[src/rtl/sort_pkg.sv]
// Shared definitions for the sequential sort controller: FSM state encoding
// and the width rule for the pass counter.
package sort_pkg;

  typedef enum logic [1:0] {
    IDLE = 2'd0,
    SORT = 2'd1,
    DONE = 2'd2
  } state_t;

  // Pass counter width: wide enough to hold N-1 passes (N >= 2).
  function automatic int pass_width(input int n);
    return (n < 2) ? 1 : $clog2(n);
  endfunction

endpackage

[src/rtl/single_pass_sorter.sv]
// One combinational bubble pass over an N-element window. Element 0 sits in
// the MSB lane; the largest element is carried toward the LSB lane. Equal
// neighbours are never swapped, so repeated passes are deterministic.
module single_pass_sorter #(
  parameter int N          = 5,
  parameter int DATA_WIDTH = 8
) (
  input  logic [N*DATA_WIDTH-1:0] in_data,
  output logic [N*DATA_WIDTH-1:0] out_data
);

  logic [DATA_WIDTH-1:0] lane [N];
  logic [DATA_WIDTH-1:0] tmp;

  // Unpack lanes, compare-and-swap neighbours from lane 0 upward, repack.
  always_comb begin
    tmp = '0;
    for (int i = 0; i < N; i++) begin
      lane[i] = in_data[(N-1-i)*DATA_WIDTH +: DATA_WIDTH];
    end
    for (int i = 0; i < N-1; i++) begin
      if (lane[i] > lane[i+1]) begin
        tmp       = lane[i];
        lane[i]   = lane[i+1];
        lane[i+1] = tmp;
      end
    end
    out_data = '0;
    for (int i = 0; i < N; i++) begin
      out_data[(N-1-i)*DATA_WIDTH +: DATA_WIDTH] = lane[i];
    end
  end

endmodule

[src/rtl/sort_seq_ctrl.sv]
// Sequential sort controller: accepts a window, runs one bubble pass per
// clock through a single pass network, then presents the sorted window and
// its median until downstream takes it.
// Optional feature macro: SORT_EARLY_EXIT_EN (stop as soon as a pass makes
// no swap; the N-1 pass limit still applies).
module sort_seq_ctrl
  import sort_pkg::*;
#(
  parameter int N          = 5,
  parameter int DATA_WIDTH = 8,
  parameter int PASS_W     = sort_pkg::pass_width(N)
) (
  input  logic                    clk,
  input  logic                    rst_n,
  input  logic                    in_valid,
  output logic                    in_ready,
  input  logic [N*DATA_WIDTH-1:0] in_data,
  output logic                    out_valid,
  input  logic                    out_ready,
  output logic [N*DATA_WIDTH-1:0] out_data,
  output logic [DATA_WIDTH-1:0]   out_median,
  output logic [PASS_W-1:0]       out_passes,
  output logic                    busy
);

  localparam int MED = (N - 1) / 2;

  state_t                  state;
  state_t                  next_state;
  logic [N*DATA_WIDTH-1:0] work;
  logic [N*DATA_WIDTH-1:0] pass_out;
  logic [PASS_W-1:0]       pass_cnt;
  logic                    sort_done;

  single_pass_sorter #(
    .N          (N),
    .DATA_WIDTH (DATA_WIDTH)
  ) u_pass (
    .in_data  (work),
    .out_data (pass_out)
  );

  // The pass being performed this cycle is the last one for the window.
  always_comb begin
    sort_done = (pass_cnt == PASS_W'(N - 2));
`ifdef SORT_EARLY_EXIT_EN
    if (pass_out == work) begin
      sort_done = 1'b1;
    end
`else
`endif
  end

  // State register; reset abandons any window in flight.
  always_ff @(posedge clk or negedge rst_n) begin
    if (!rst_n) begin
      state <= IDLE;
    end else begin
      state <= next_state;
    end
  end

  // Next-state decode.
  always_comb begin
    next_state = state;
    case (state)
      IDLE:    if (in_valid)  next_state = SORT;
      SORT:    if (sort_done) next_state = DONE;
      DONE:    if (out_ready) next_state = IDLE;
      default: next_state = IDLE;
    endcase
  end

  // Handshake and status outputs decoded straight from the state.
  always_comb begin
    in_ready  = (state == IDLE);
    busy      = (state == SORT);
    out_valid = (state == DONE);
  end

  // Working register, pass counter, and result registers that only move on
  // the edge entering DONE so the result stays stable while it is offered.
  always_ff @(posedge clk or negedge rst_n) begin
    if (!rst_n) begin
      work       <= '0;
      pass_cnt   <= '0;
      out_data   <= '0;
      out_median <= '0;
      out_passes <= '0;
    end else begin
      case (state)
        IDLE: begin
          if (in_valid) begin
            work     <= in_data;
            pass_cnt <= '0;
          end
        end
        SORT: begin
          work     <= pass_out;
          pass_cnt <= pass_cnt + PASS_W'(1);
          if (sort_done) begin
            out_data   <= pass_out;
            out_median <= pass_out[(N-1-MED)*DATA_WIDTH +: DATA_WIDTH];
            out_passes <= pass_cnt + PASS_W'(1);
          end
        end
        default: begin
        end
      endcase
    end
  end

endmodule

[config.mk]
export PLATFORM = ihp-sg13g2
export DESIGN_NAME = sort_seq_ctrl
export DESIGN_NICKNAME = d
export VERILOG_FILES = /design/src/rtl/sort_pkg.sv /design/src/rtl/single_pass_sorter.sv /design/src/rtl/sort_seq_ctrl.sv
export SDC_FILE = /design/constraint.sdc
export NUM_CORES = 1
export LEC_CHECK = 0
export BUFFER_PORTS_ARGS = -buffer_cell sg13g2_buf_2
export CELL_PAD_IN_SITES_DETAIL_PLACEMENT = 2
export CELL_PAD_IN_SITES_GLOBAL_PLACEMENT = 2
export CORE_ASPECT_RATIO = 1.25
export CORE_MARGIN = 20
export CORE_UTILIZATION = 36
export DETAILED_ROUTE_END_ITERATION = 8
export HOLD_SLACK_MARGIN = 0.03
export PLACE_DENSITY_LB_ADDON = 0.08
export REMOVE_ABC_BUFFERS = 1
export SLEW_MARGIN = 5
export SYNTH_ARGS = -nofsm -noshare
export SYNTH_HDL_FRONTEND = slang
export SYNTH_HIERARCHICAL = 1
export SYNTH_SLANG_ARGS = --single-unit
[constraint.sdc]
create_clock -name clk -period 2.7 [get_ports clk]
set_input_delay 0.27 -clock clk [delete_from_list [all_inputs] [get_ports clk]]
set_output_delay 0.27 -clock clk [all_outputs]
set_load 0.1 [all_outputs]
==> impl_metrics.json, run 1 <==
{
  "ys_ff_latch": 88,
  "crit_required_ns": 2.88,
  "yosys.area.top_type_share_pct": 38.5,
  "cap_violations": 0,
  "grt_pass1_vias": 6285,
  "clkSinkCount": 88,
  "num_vias": 5675,
  "postSynthAreaPerCell_um2": 17.2,
  "wire_per_inst_um": 31.2,
  "fin_skew_ns": 0.0113,
  "yosys-top-cells-area": "dfrbpq_1 (38%), mux2_1 (25%), nand2_1 (3.2%)",
  "cp.arrival_ns": 3.61,
  "syn_area_mm2": 0.0112,
  "rows": 51,
  "via_per_inst": 5.94,
  "max_slew_margin_pct": 87.4,
  "ant_nets": 0,
  "hpwl_um": 23900,
  "drc": 0,
  "die_h_um": 237,
  "start_util_pct": 36.9,
  "synth_cells": 653,
  "clkTransAtPathRegs_ns": 0.03,
  "worstMarginPinSlew_ns": 0.316,
  "hp-class": "input pin to flop",
  "dr.first_iter.drc_count": 199,
  "die_x_um": 198,
  "slew_viol_final": 0,
  "cp-end-kind": "flop",
  "antenna_found_initial": 0,
  "grtUsageTotal_pct": 8.57,
  "hold_violations": 0,
  "htreeDepth": 4,
  "worstPathMaxFanout": 6,
  "fin_nets": 994,
  "die_area_mm2": 0.0469,
  "ctsHoldBuffers": 0,
  "io_pins": 98,
  "violations": "max-fanout violations, negative setup slack",
  "cts_tree": "built",
  "grt_setup_unrepaired": "yes",
  "setup_ws_ns": -0.729,
  "outcome": "finished, violations left",
  "grt_max_degree": 17,
  "finalCriticalPeriod_ns": 3.43,
  "pre_cts_slack_ns": -0.715,
  "gp_congestion": 0.519,
  "clkLatencyLatePin_ns": 0.31,
  "ys_warn_count": 4,
  "syn_to_final_growth_pct": 28.3,
  "drv_fanout": 1,
  "fp.coreArea_mm2": 0.0304,
  "critPathKind": "flop to flop",
  "worst_setup_path_start_kind": "flop",
  "grt-ovfl-total": 0,
  "fin_crit_sh_pct": 127,
  "fin_area_mm2": 0.0144,
  "clock_path_buffers": 2,
  "nWellTaps": 0,
  "clk_root_buffer_cell": "buf_8",
  "grt_pass1_wl_um": 45500,
  "yosysUniqueCellTypes": 37,
  "clock.fmax_mhz": 292,
  "cts_made_buffers": 17,
  "setup_violations": 42,
  "seq_area_frac_synth_pct": 38.5,
  "place_inst": 903,
  "numPortBuffers": 97,
  "synth_top_area_cell": "dfrbpq_1",
  "firstDrtPassIters": 4,
  "finalSetupTns_ns": -22.83,
  "diodes": 0,
  "postPlaceCellArea_mm2": 0.0130,
  "drive_above_1_share_pct": 21.2,
  "final_cells": 956,
  "wirelength_um": 29900
}
==> critical path: stages, from the launching register on <==
cell and delay (ns):
dfrbpq_1 0.17, buf_1 0.06, buf_1 0.07, nand2b_1 0.05, nand3_1 0.12, a221oi_1 0.23, buf_4 0.16, a221oi_1 0.11
buf_1 0.10, a21o_1 0.11, a221oi_1 0.12, buf_2 0.12, buf_8 0.08, buf_1 0.09, nor4_2 0.06, nor4_2 0.13
o21ai_1 0.13, a221oi_1 0.19, buf_2 0.14, buf_1 0.09, buf_2 0.09, and3_1 0.11, a221oi_1 0.04, buf_2 0.12
a21oi_2 0.16, mux2_1 0.22, mux2_1 0.13, mux2_1 0.11
==> sequential cells by signal (all words and copies together), names as in the netlist <==
name        count
out_data       40
work           40
out_passes      3
pass_cnt        3
state           2
==> synthesized netlist by cell type (all sizes together) <==
cell	n
and3	2
xor2	7
and4	6
dfrbpq	88
nand2	50
nand3b	8
a221oi	14
nand2b	21
nand4	6
buf	64
a22oi	6
a21o	6
a21oi	35
nand3	12
nor4	11
xnor2	17
or3	1
or2	5
nor2b	10
and2	4
nor3	15
inv	32
nor2	34
o21ai	39
or4	2
mux2	158
==> metrics by stage <==
stage / hold slack (ns) / util [%]
2_1_floorplan: 0.288 / -
3_3_place_gp: 0.267 / 43.0
3_5_place_dp: 0.272 / 43.0
4_1_cts: 0.141 / 47.0
5_1_grt: 0.153 / 47.4
6_report: 0.162 / 47.4
==> what timing repair did <==
| item | in CTS | in global routing |
|---|---|---|
| hold endpoints to repair | 0 | 0 |
| resized for setup | 49 | 11 |
| setup endpoints to repair | 42 | 42 |
| setup buffers | 21 | 7 |
| pin swaps | 20 | 16 |
==> layout make-up <==
type                            instances  area (um^2)
Fill cell                            1987        16000
Multi-Input combinational cell        469         6070
Sequential cell                        88         4310
Timing Repair Buffer                  342         3020
Clock buffer                           17          749
Inverter                               32          180
Clock inverter                          8         43.5
==> metal layers <==
layer	wire length, um	GRT usage, %	up-vias
Metal4	485	0.260	0
Metal1	-	-	2954
Metal5	0	0	-
Metal3	11500	11.8	56
Metal2	17900	23.7	2665
==> worst paths after layout <==
check	start	cells past startpoint	end	slack, ns
min in group asynchronous	rst_n	1	out_passes[1]	0.22
hold / removal	out_ready	3	state[1]	0.16
hold reg to reg	out_passes[1]	1	out_passes[1]	0.28
setup / recovery	work[29]	27	work[12]	-0.73
setup reg to reg	work[29]	27	work[12]	-0.73
max in group asynchronous	rst_n	4	out_data[25]	1.72
==> logic make-up after synthesis <==
family	count (synthesis)	share of synthesized area [%]
XOR/XNOR	24	3.11
AND/OR/NAND/NOR	187	15.2
multiplexers	158	25.6
flip-flops	88	38.5
buffers and inverters	96	8.53
AO/OA/AOI/OAI	100	9.11
==> layout by cell type, fill, tap and decap left out, types with 4 or more instances in the layout <==
cell type / Yosys / routed
a21o_1: 6 / 6
a21oi_1: 34 / 26
a21oi_2: 1 / 9
a221oi_1: 14 / 14
a22oi_1: 6 / 6
and4_1: 6 / 6
buf_1: 25 / 196
buf_16: 1 / 17
buf_2: 15 / 127
buf_8: 9 / 16
dfrbpq_1: 88 / 86
inv_1: 30 / 37
mux2_1: 157 / 156
nand2_1: 49 / 40
nand2_2: 1 / 10
nand2b_1: 20 / 20
nand3_1: 12 / 12
nand3b_1: 8 / 8
nand4_1: 6 / 6
nor2_1: 34 / 30
nor2_2: 0 / 4
nor2b_1: 10 / 10
nor3_1: 13 / 11
nor3_2: 2 / 4
nor4_1: 9 / 7
nor4_2: 2 / 4
o21ai_1: 39 / 39
or2_1: 5 / 5
xnor2_1: 17 / 17
xor2_1: 7 / 7
Power of run 1 is left out: the tool's default activity adds up to more than one toggle a clock period on the data nets, which glitch-free logic cannot reach.
==> run 2: changes to the inputs <==
--- a/config.mk
+++ b/config.mk
@@ -10,7 +10,7 @@
 export CELL_PAD_IN_SITES_GLOBAL_PLACEMENT = 2
 export CORE_ASPECT_RATIO = 1.25
 export CORE_MARGIN = 20
-export CORE_UTILIZATION = 36
+export CORE_UTILIZATION = 40
 export DETAILED_ROUTE_END_ITERATION = 8
 export HOLD_SLACK_MARGIN = 0.03
 export PLACE_DENSITY_LB_ADDON = 0.08
==> constraint.sdc (replaced) <==
create_clock -name clk -period 4.2 [get_ports clk]
set_input_delay 0.42 -clock clk [delete_from_list [all_inputs] [get_ports clk]]
set_output_delay 0.42 -clock clk [all_outputs]
set_load 0.1 [all_outputs]
==> impl_metrics.json, run 2 (synthesis gave the netlist of run 1 again) <==
{
  "hpwl_um": 21100,
  "cpLargestDelayFamily": "compound AO/OA/AOI/OAI gates",
  "htreeDepth": 4,
  "hold_violations": 0,
  "die_h_um": 227,
  "cp.arrival_ns": 4.04,
  "final_common_cell": "mux2_1",
  "worstPathMaxFanout": 8,
  "cp-end-kind": "flop",
  "drt-metal2-wl_um": 15200,
  "cts_tree": "built",
  "critPathMaxStageDelay_ns": 0.32,
  "gp_congestion": 0.535,
  "wl_metal3_um": 10700,
  "clock.fmax_mhz": 260,
  "ant_nets": 0,
  "fin_skew_ns": 0.00332,
  "antenna_found_initial": 0,
  "grtUsageTotal_pct": 8.34,
  "fill_cells": 1724,
  "cap_violations": 0,
  "finalSetupTns_ns": 0,
  "slew_viol_final": 0,
  "nWellTaps": 0,
  "firstDrtPassIters": 5,
  "clkSinkCount": 88,
  "syn_to_final_growth_pct": 12.2,
  "grt-ovfl-total": 0,
  "final_cell_mix": "mux2_1 (157), buf_2 (99), dfrbpq_1 (88)",
  "drc": 0,
  "clkTransAtPathRegs_ns": 0.03,
  "grt_setup_unrepaired": "no",
  "diodes": 0,
  "cts_made_buffers": 17,
  "top_regs": "out_data x40, work x40",
  "grt_pass1_vias": 5618,
  "top_layer_used": "Metal4",
  "numPortBuffers": 97,
  "setup_violations": 0,
  "slowest_stage": "a221oi_1",
  "dr.first_iter.drc_count": 183,
  "grt_pass1_wl_um": 40900,
  "finalCriticalPeriod_ns": 3.85,
  "via_per_inst": 6.60,
  "wire_per_inst_um": 34.1,
  "worstMarginPinSlew_ns": 0.331,
  "clk_root_buffer_cell": "buf_8",
  "fp.coreArea_mm2": 0.0271,
  "drv_fanout": 1,
  "fin_crit_sh_pct": 91.6,
  "grt_max_degree": 17,
  "clock_path_buffers": 2,
  "drive_above_1_share_pct": 16.4,
  "clkLatencyLatePin_ns": 0.31,
  "start_util_pct": 41.4,
  "violations": "max-fanout violations",
  "io_pins": 98,
  "cp_cell_sequence": "inv_1 -> o21ai_1 -> a22oi_1 -> a221oi_1 -> and2_1 -> mux2_1 -> and2_1 -> buf_1 -> o21ai_1 -> nand4_1 -> a221oi_1 -> a221oi_1 -> buf_1 -> buf_1 -> nand3b_1 -> a221oi_1 -> a21oi_2 -> mux2_1 -> mux2_1 -> mux2_1",
  "critPathKind": "flop to flop",
  "rows": 48,
  "num_vias": 5116,
  "wirelength_um": 26400,
  "hp-class": "flop to flop",
  "max_slew_margin_pct": 86.8,
  "crit_buf_inv": 4,
  "metal4_length_um": 536,
  "worst_setup_path_start_kind": "flop",
  "die_area_mm2": 0.0431,
  "crit_required_ns": 4.39,
  "outcome": "finished, violations left",
  "die_x_um": 190,
  "fin_nets": 813
}
==> run 2: cell types whose count changed in the layout (fill, tap and decap cells not counted), moves of 3 or more <==
cell / before / now
a21oi_1: 26 / 34
a21oi_2: 9 / 1
buf_1: 196 / 62
buf_2: 127 / 99
buf_4: 3 / 0
buf_8: 16 / 1
nand2_1: 40 / 48
nand2_2: 10 / 2
nor2_1: 30 / 34
nor2_2: 4 / 0
==> run 2: routing by layer <==
metal	up-vias	GRT usage (%)
Metal4	0	0.280
Metal5	-	0
Metal2	2441	22.3
Metal1	2587	-
Metal3	88	12.0
==> run 2: worst paths after layout <==
check / start / endpoint / slack [ns] / cells past startpoint
max in group asynchronous: rst_n / out_data[27] / 3.04 / 4
worst max-delay path: work[38] / work[12] / 0.35 / 20
worst min register to register: out_passes[0] / out_passes[0] / 0.28 / 1
worst min-delay path: out_passes[0] / out_passes[0] / 0.28 / 1
min in group asynchronous: rst_n / pass_cnt[2] / 0.34 / 1
worst max register to register: work[38] / work[12] / 0.35 / 20
==> run 2: worst reg2reg max path, stage delays in order (launching register included) <==
cell and delay [ns]:
dfrbpq_1 0.26, inv_1 0.10, o21ai_1 0.12, a22oi_1 0.10, a221oi_1 0.32, and2_1 0.27
mux2_1 0.22, and2_1 0.12, buf_1 0.18, o21ai_1 0.19, nand4_1 0.20, a221oi_1 0.24
a221oi_1 0.15, buf_1 0.18, buf_1 0.17, nand3b_1 0.13, a221oi_1 0.18, a21oi_2 0.16
mux2_1 0.19, mux2_1 0.14, mux2_1 0.12
==> run 2: per-stage QoR <==
stage	cells	utilization, %	setup slack (ns)	cell area [um^2]	hold slack (ns)
final	775	46.4	0.351	12600	0.278
after global routing	775	46.4	0.0416	12600	0.289
after detailed placement	747	43.4	0.241	11800	0.272
after floorplan	589	-	-1.01	10400	0.288
after CTS	772	46.3	0.166	12600	0.281
after global placement	747	43.4	0.470	11800	0.265
==> run 2: cell type report <==
| cell class | count | area, um^2 | share of cell area (%) |
|---|---|---|---|
| clock buffers | 17 | 749 | 5.96 |
| clock inverters | 8 | 43.5 | 0.346 |
| repair buffers | 161 | 1350 | 10.7 |
| flip-flops and latches | 88 | 4310 | 34.3 |
| multi-input cells | 469 | 5950 | 47.3 |
| inverters | 32 | 178 | 1.41 |
==> run 2: repair_timing <==
| action | in CTS | in global routing |
|---|---|---|
| setup endpoints to repair | 0 | 16 |
| hold buffers | 0 | 0 |
| setup buffers | 0 | 3 |
| resized for setup | 0 | 1 |
Power of run 2 is left out for the same reason.
==> run 3: changes to the inputs <==
--- a/config.mk
+++ b/config.mk
@@ -10,7 +10,7 @@
 export CELL_PAD_IN_SITES_GLOBAL_PLACEMENT = 2
 export CORE_ASPECT_RATIO = 1.25
 export CORE_MARGIN = 20
-export CORE_UTILIZATION = 40
+export CORE_UTILIZATION = 43
 export DETAILED_ROUTE_END_ITERATION = 8
 export HOLD_SLACK_MARGIN = 0.03
 export PLACE_DENSITY_LB_ADDON = 0.08
==> impl_metrics.json, run 3 (synthesis gave the netlist of run 1 again) <==
{
  "grt_setup_unrepaired": "no",
  "worstPathMaxFanout": 8,
  "final_util_pct": 49.2,
  "cts_tree": "built",
  "gp_congestion": 0.515,
  "worst_setup_path_start_kind": "flop",
  "numPortBuffers": 97,
  "hold_violations": 0,
  "rows": 47,
  "grtUsageTotal_pct": 8.94,
  "drv_fanout": 1,
  "drc": 0,
  "ctsHoldBuffers": 0,
  "diodes": 0,
  "cp_cell_sequence": "buf_1 -> xnor2_1 -> nand2_1 -> nor4_1 -> a221oi_1 -> buf_1 -> a221oi_1 -> a21oi_1 -> o21ai_1 -> buf_1 -> buf_1 -> a21oi_1 -> nor4_2 -> o21ai_1 -> a221oi_1 -> buf_1 -> buf_1 -> nand3b_1 -> a221oi_1 -> a21oi_2 -> mux2_1 -> mux2_1 -> mux2_1",
  "setup_ws_ns": 0.301,
  "clk_root_buffer_cell": "buf_8",
  "firstDrtPassIters": 4,
  "antenna_found_initial": 0,
  "top_regs": "out_data x40, work x40",
  "seq_area_mm2": 0.00431,
  "cpLargestDelayFamily": "compound AO/OA/AOI/OAI gates",
  "clkTransAtPathRegs_ns": 0.03,
  "wirelength_um": 26500,
  "clock.fmax_mhz": 256,
  "die_h_um": 221,
  "io_pins": 98,
  "hpwl_um": 20900,
  "via_per_inst": 6.66,
  "clkSinkCount": 88,
  "cap_violations": 0,
  "drive_above_1_share_pct": 16.3,
  "crit_required_ns": 4.39,
  "die_x_um": 184,
  "clock_path_buffers": 2,
  "fp.coreArea_mm2": 0.0256,
  "grt_pass1_wl_um": 41000,
  "worstMarginPinSlew_ns": 0.318,
  "max_slew_margin_pct": 87.3,
  "start_util_pct": 43.8,
  "crit_buf_inv": 6,
  "ant_nets": 0,
  "finalSetupTns_ns": 0,
  "cts_made_buffers": 17,
  "fin_skew_ns": 0.0138,
  "slowest_stage": "a221oi_1",
  "wire_per_inst_um": 34.1,
  "hold_ws_ns": 0.275,
  "htreeDepth": 4,
  "grt_pass1_vias": 5613,
  "fin_nets": 816,
  "cp.arrival_ns": 4.08,
  "hp-class": "flop to flop",
  "die_area_mm2": 0.0407,
  "final_cell_mix": "mux2_1 (157), buf_2 (98), dfrbpq_1 (88)",
  "pre_cts_slack_ns": 0.252,
  "slew_viol_final": 0,
  "crit_top_cell": "buf_1",
  "fill_cells": 1624,
  "grt_max_degree": 17,
  "multiInputGateArea_mm2": 0.00595,
  "clkLatencyLatePin_ns": 0.31,
  "nWellTaps": 0,
  "num_vias": 5179,
  "critPathKind": "flop to flop",
  "cp-end-kind": "flop",
  "outcome": "finished, violations left",
  "syn_to_final_growth_pct": 12.4,
  "violations": "max-fanout violations",
  "grt-ovfl-total": 0,
  "finalCriticalPeriod_ns": 3.90,
  "critPathMaxStageDelay_ns": 0.29,
  "setup_violations": 0,
  "fin_crit_sh_pct": 92.8,
  "dr.first_iter.drc_count": 235,
  "final_common_cell": "mux2_1"
}
-- run 3: cell types whose count changed in the layout (fill, tap and decap cells not counted) --
cell and change:
buf_1 +4, and2_2 +1, and2_1 -1, buf_2 -1
-- run 3: layer usage --
metal / global-route usage, % / wire (um)
Metal4: 0.0111 / 408
Metal5: 0 / 0
Metal2: 24.4 / 15200
Metal3: 12.8 / 10900
-- run 3: repair_timing --
action,in CTS,in global routing
gates resized for setup,0,2
setup buffers,0,2
endpoints found under the setup margin,0,7
-- run 3: cell type report --
class	instances	share of cell area, %
Inverter	32	1.41
Sequential cell	88	34.2
Clock inverter	8	0.346
Clock buffer	17	5.95
Timing Repair Buffer	164	10.9
Multi-Input combinational cell	469	47.2
-- run 3: stage by stage --
step / instance area [um^2] / std cells
after floorplan: 10400 / 589
after global placement: 11800 / 751
after detailed placement: 11800 / 751
after CTS: 12600 / 776
after global routing: 12600 / 778
final: 12600 / 778
-- run 3: path summary, 6_finish.rpt --
check	startpoint	end	slack, ns	cells past startpoint
worst max-delay path	work[34]	work[6]	0.30	23
worst min-delay path	out_passes[0]	out_passes[0]	0.28	1
worst max register to register	work[34]	work[6]	0.30	23
worst min register to register	out_passes[0]	out_passes[0]	0.28	1
max in group asynchronous	rst_n	work[24]	2.89	5
min in group asynchronous	rst_n	pass_cnt[1]	0.33	1
Power of run 3 is left out for the same reason.
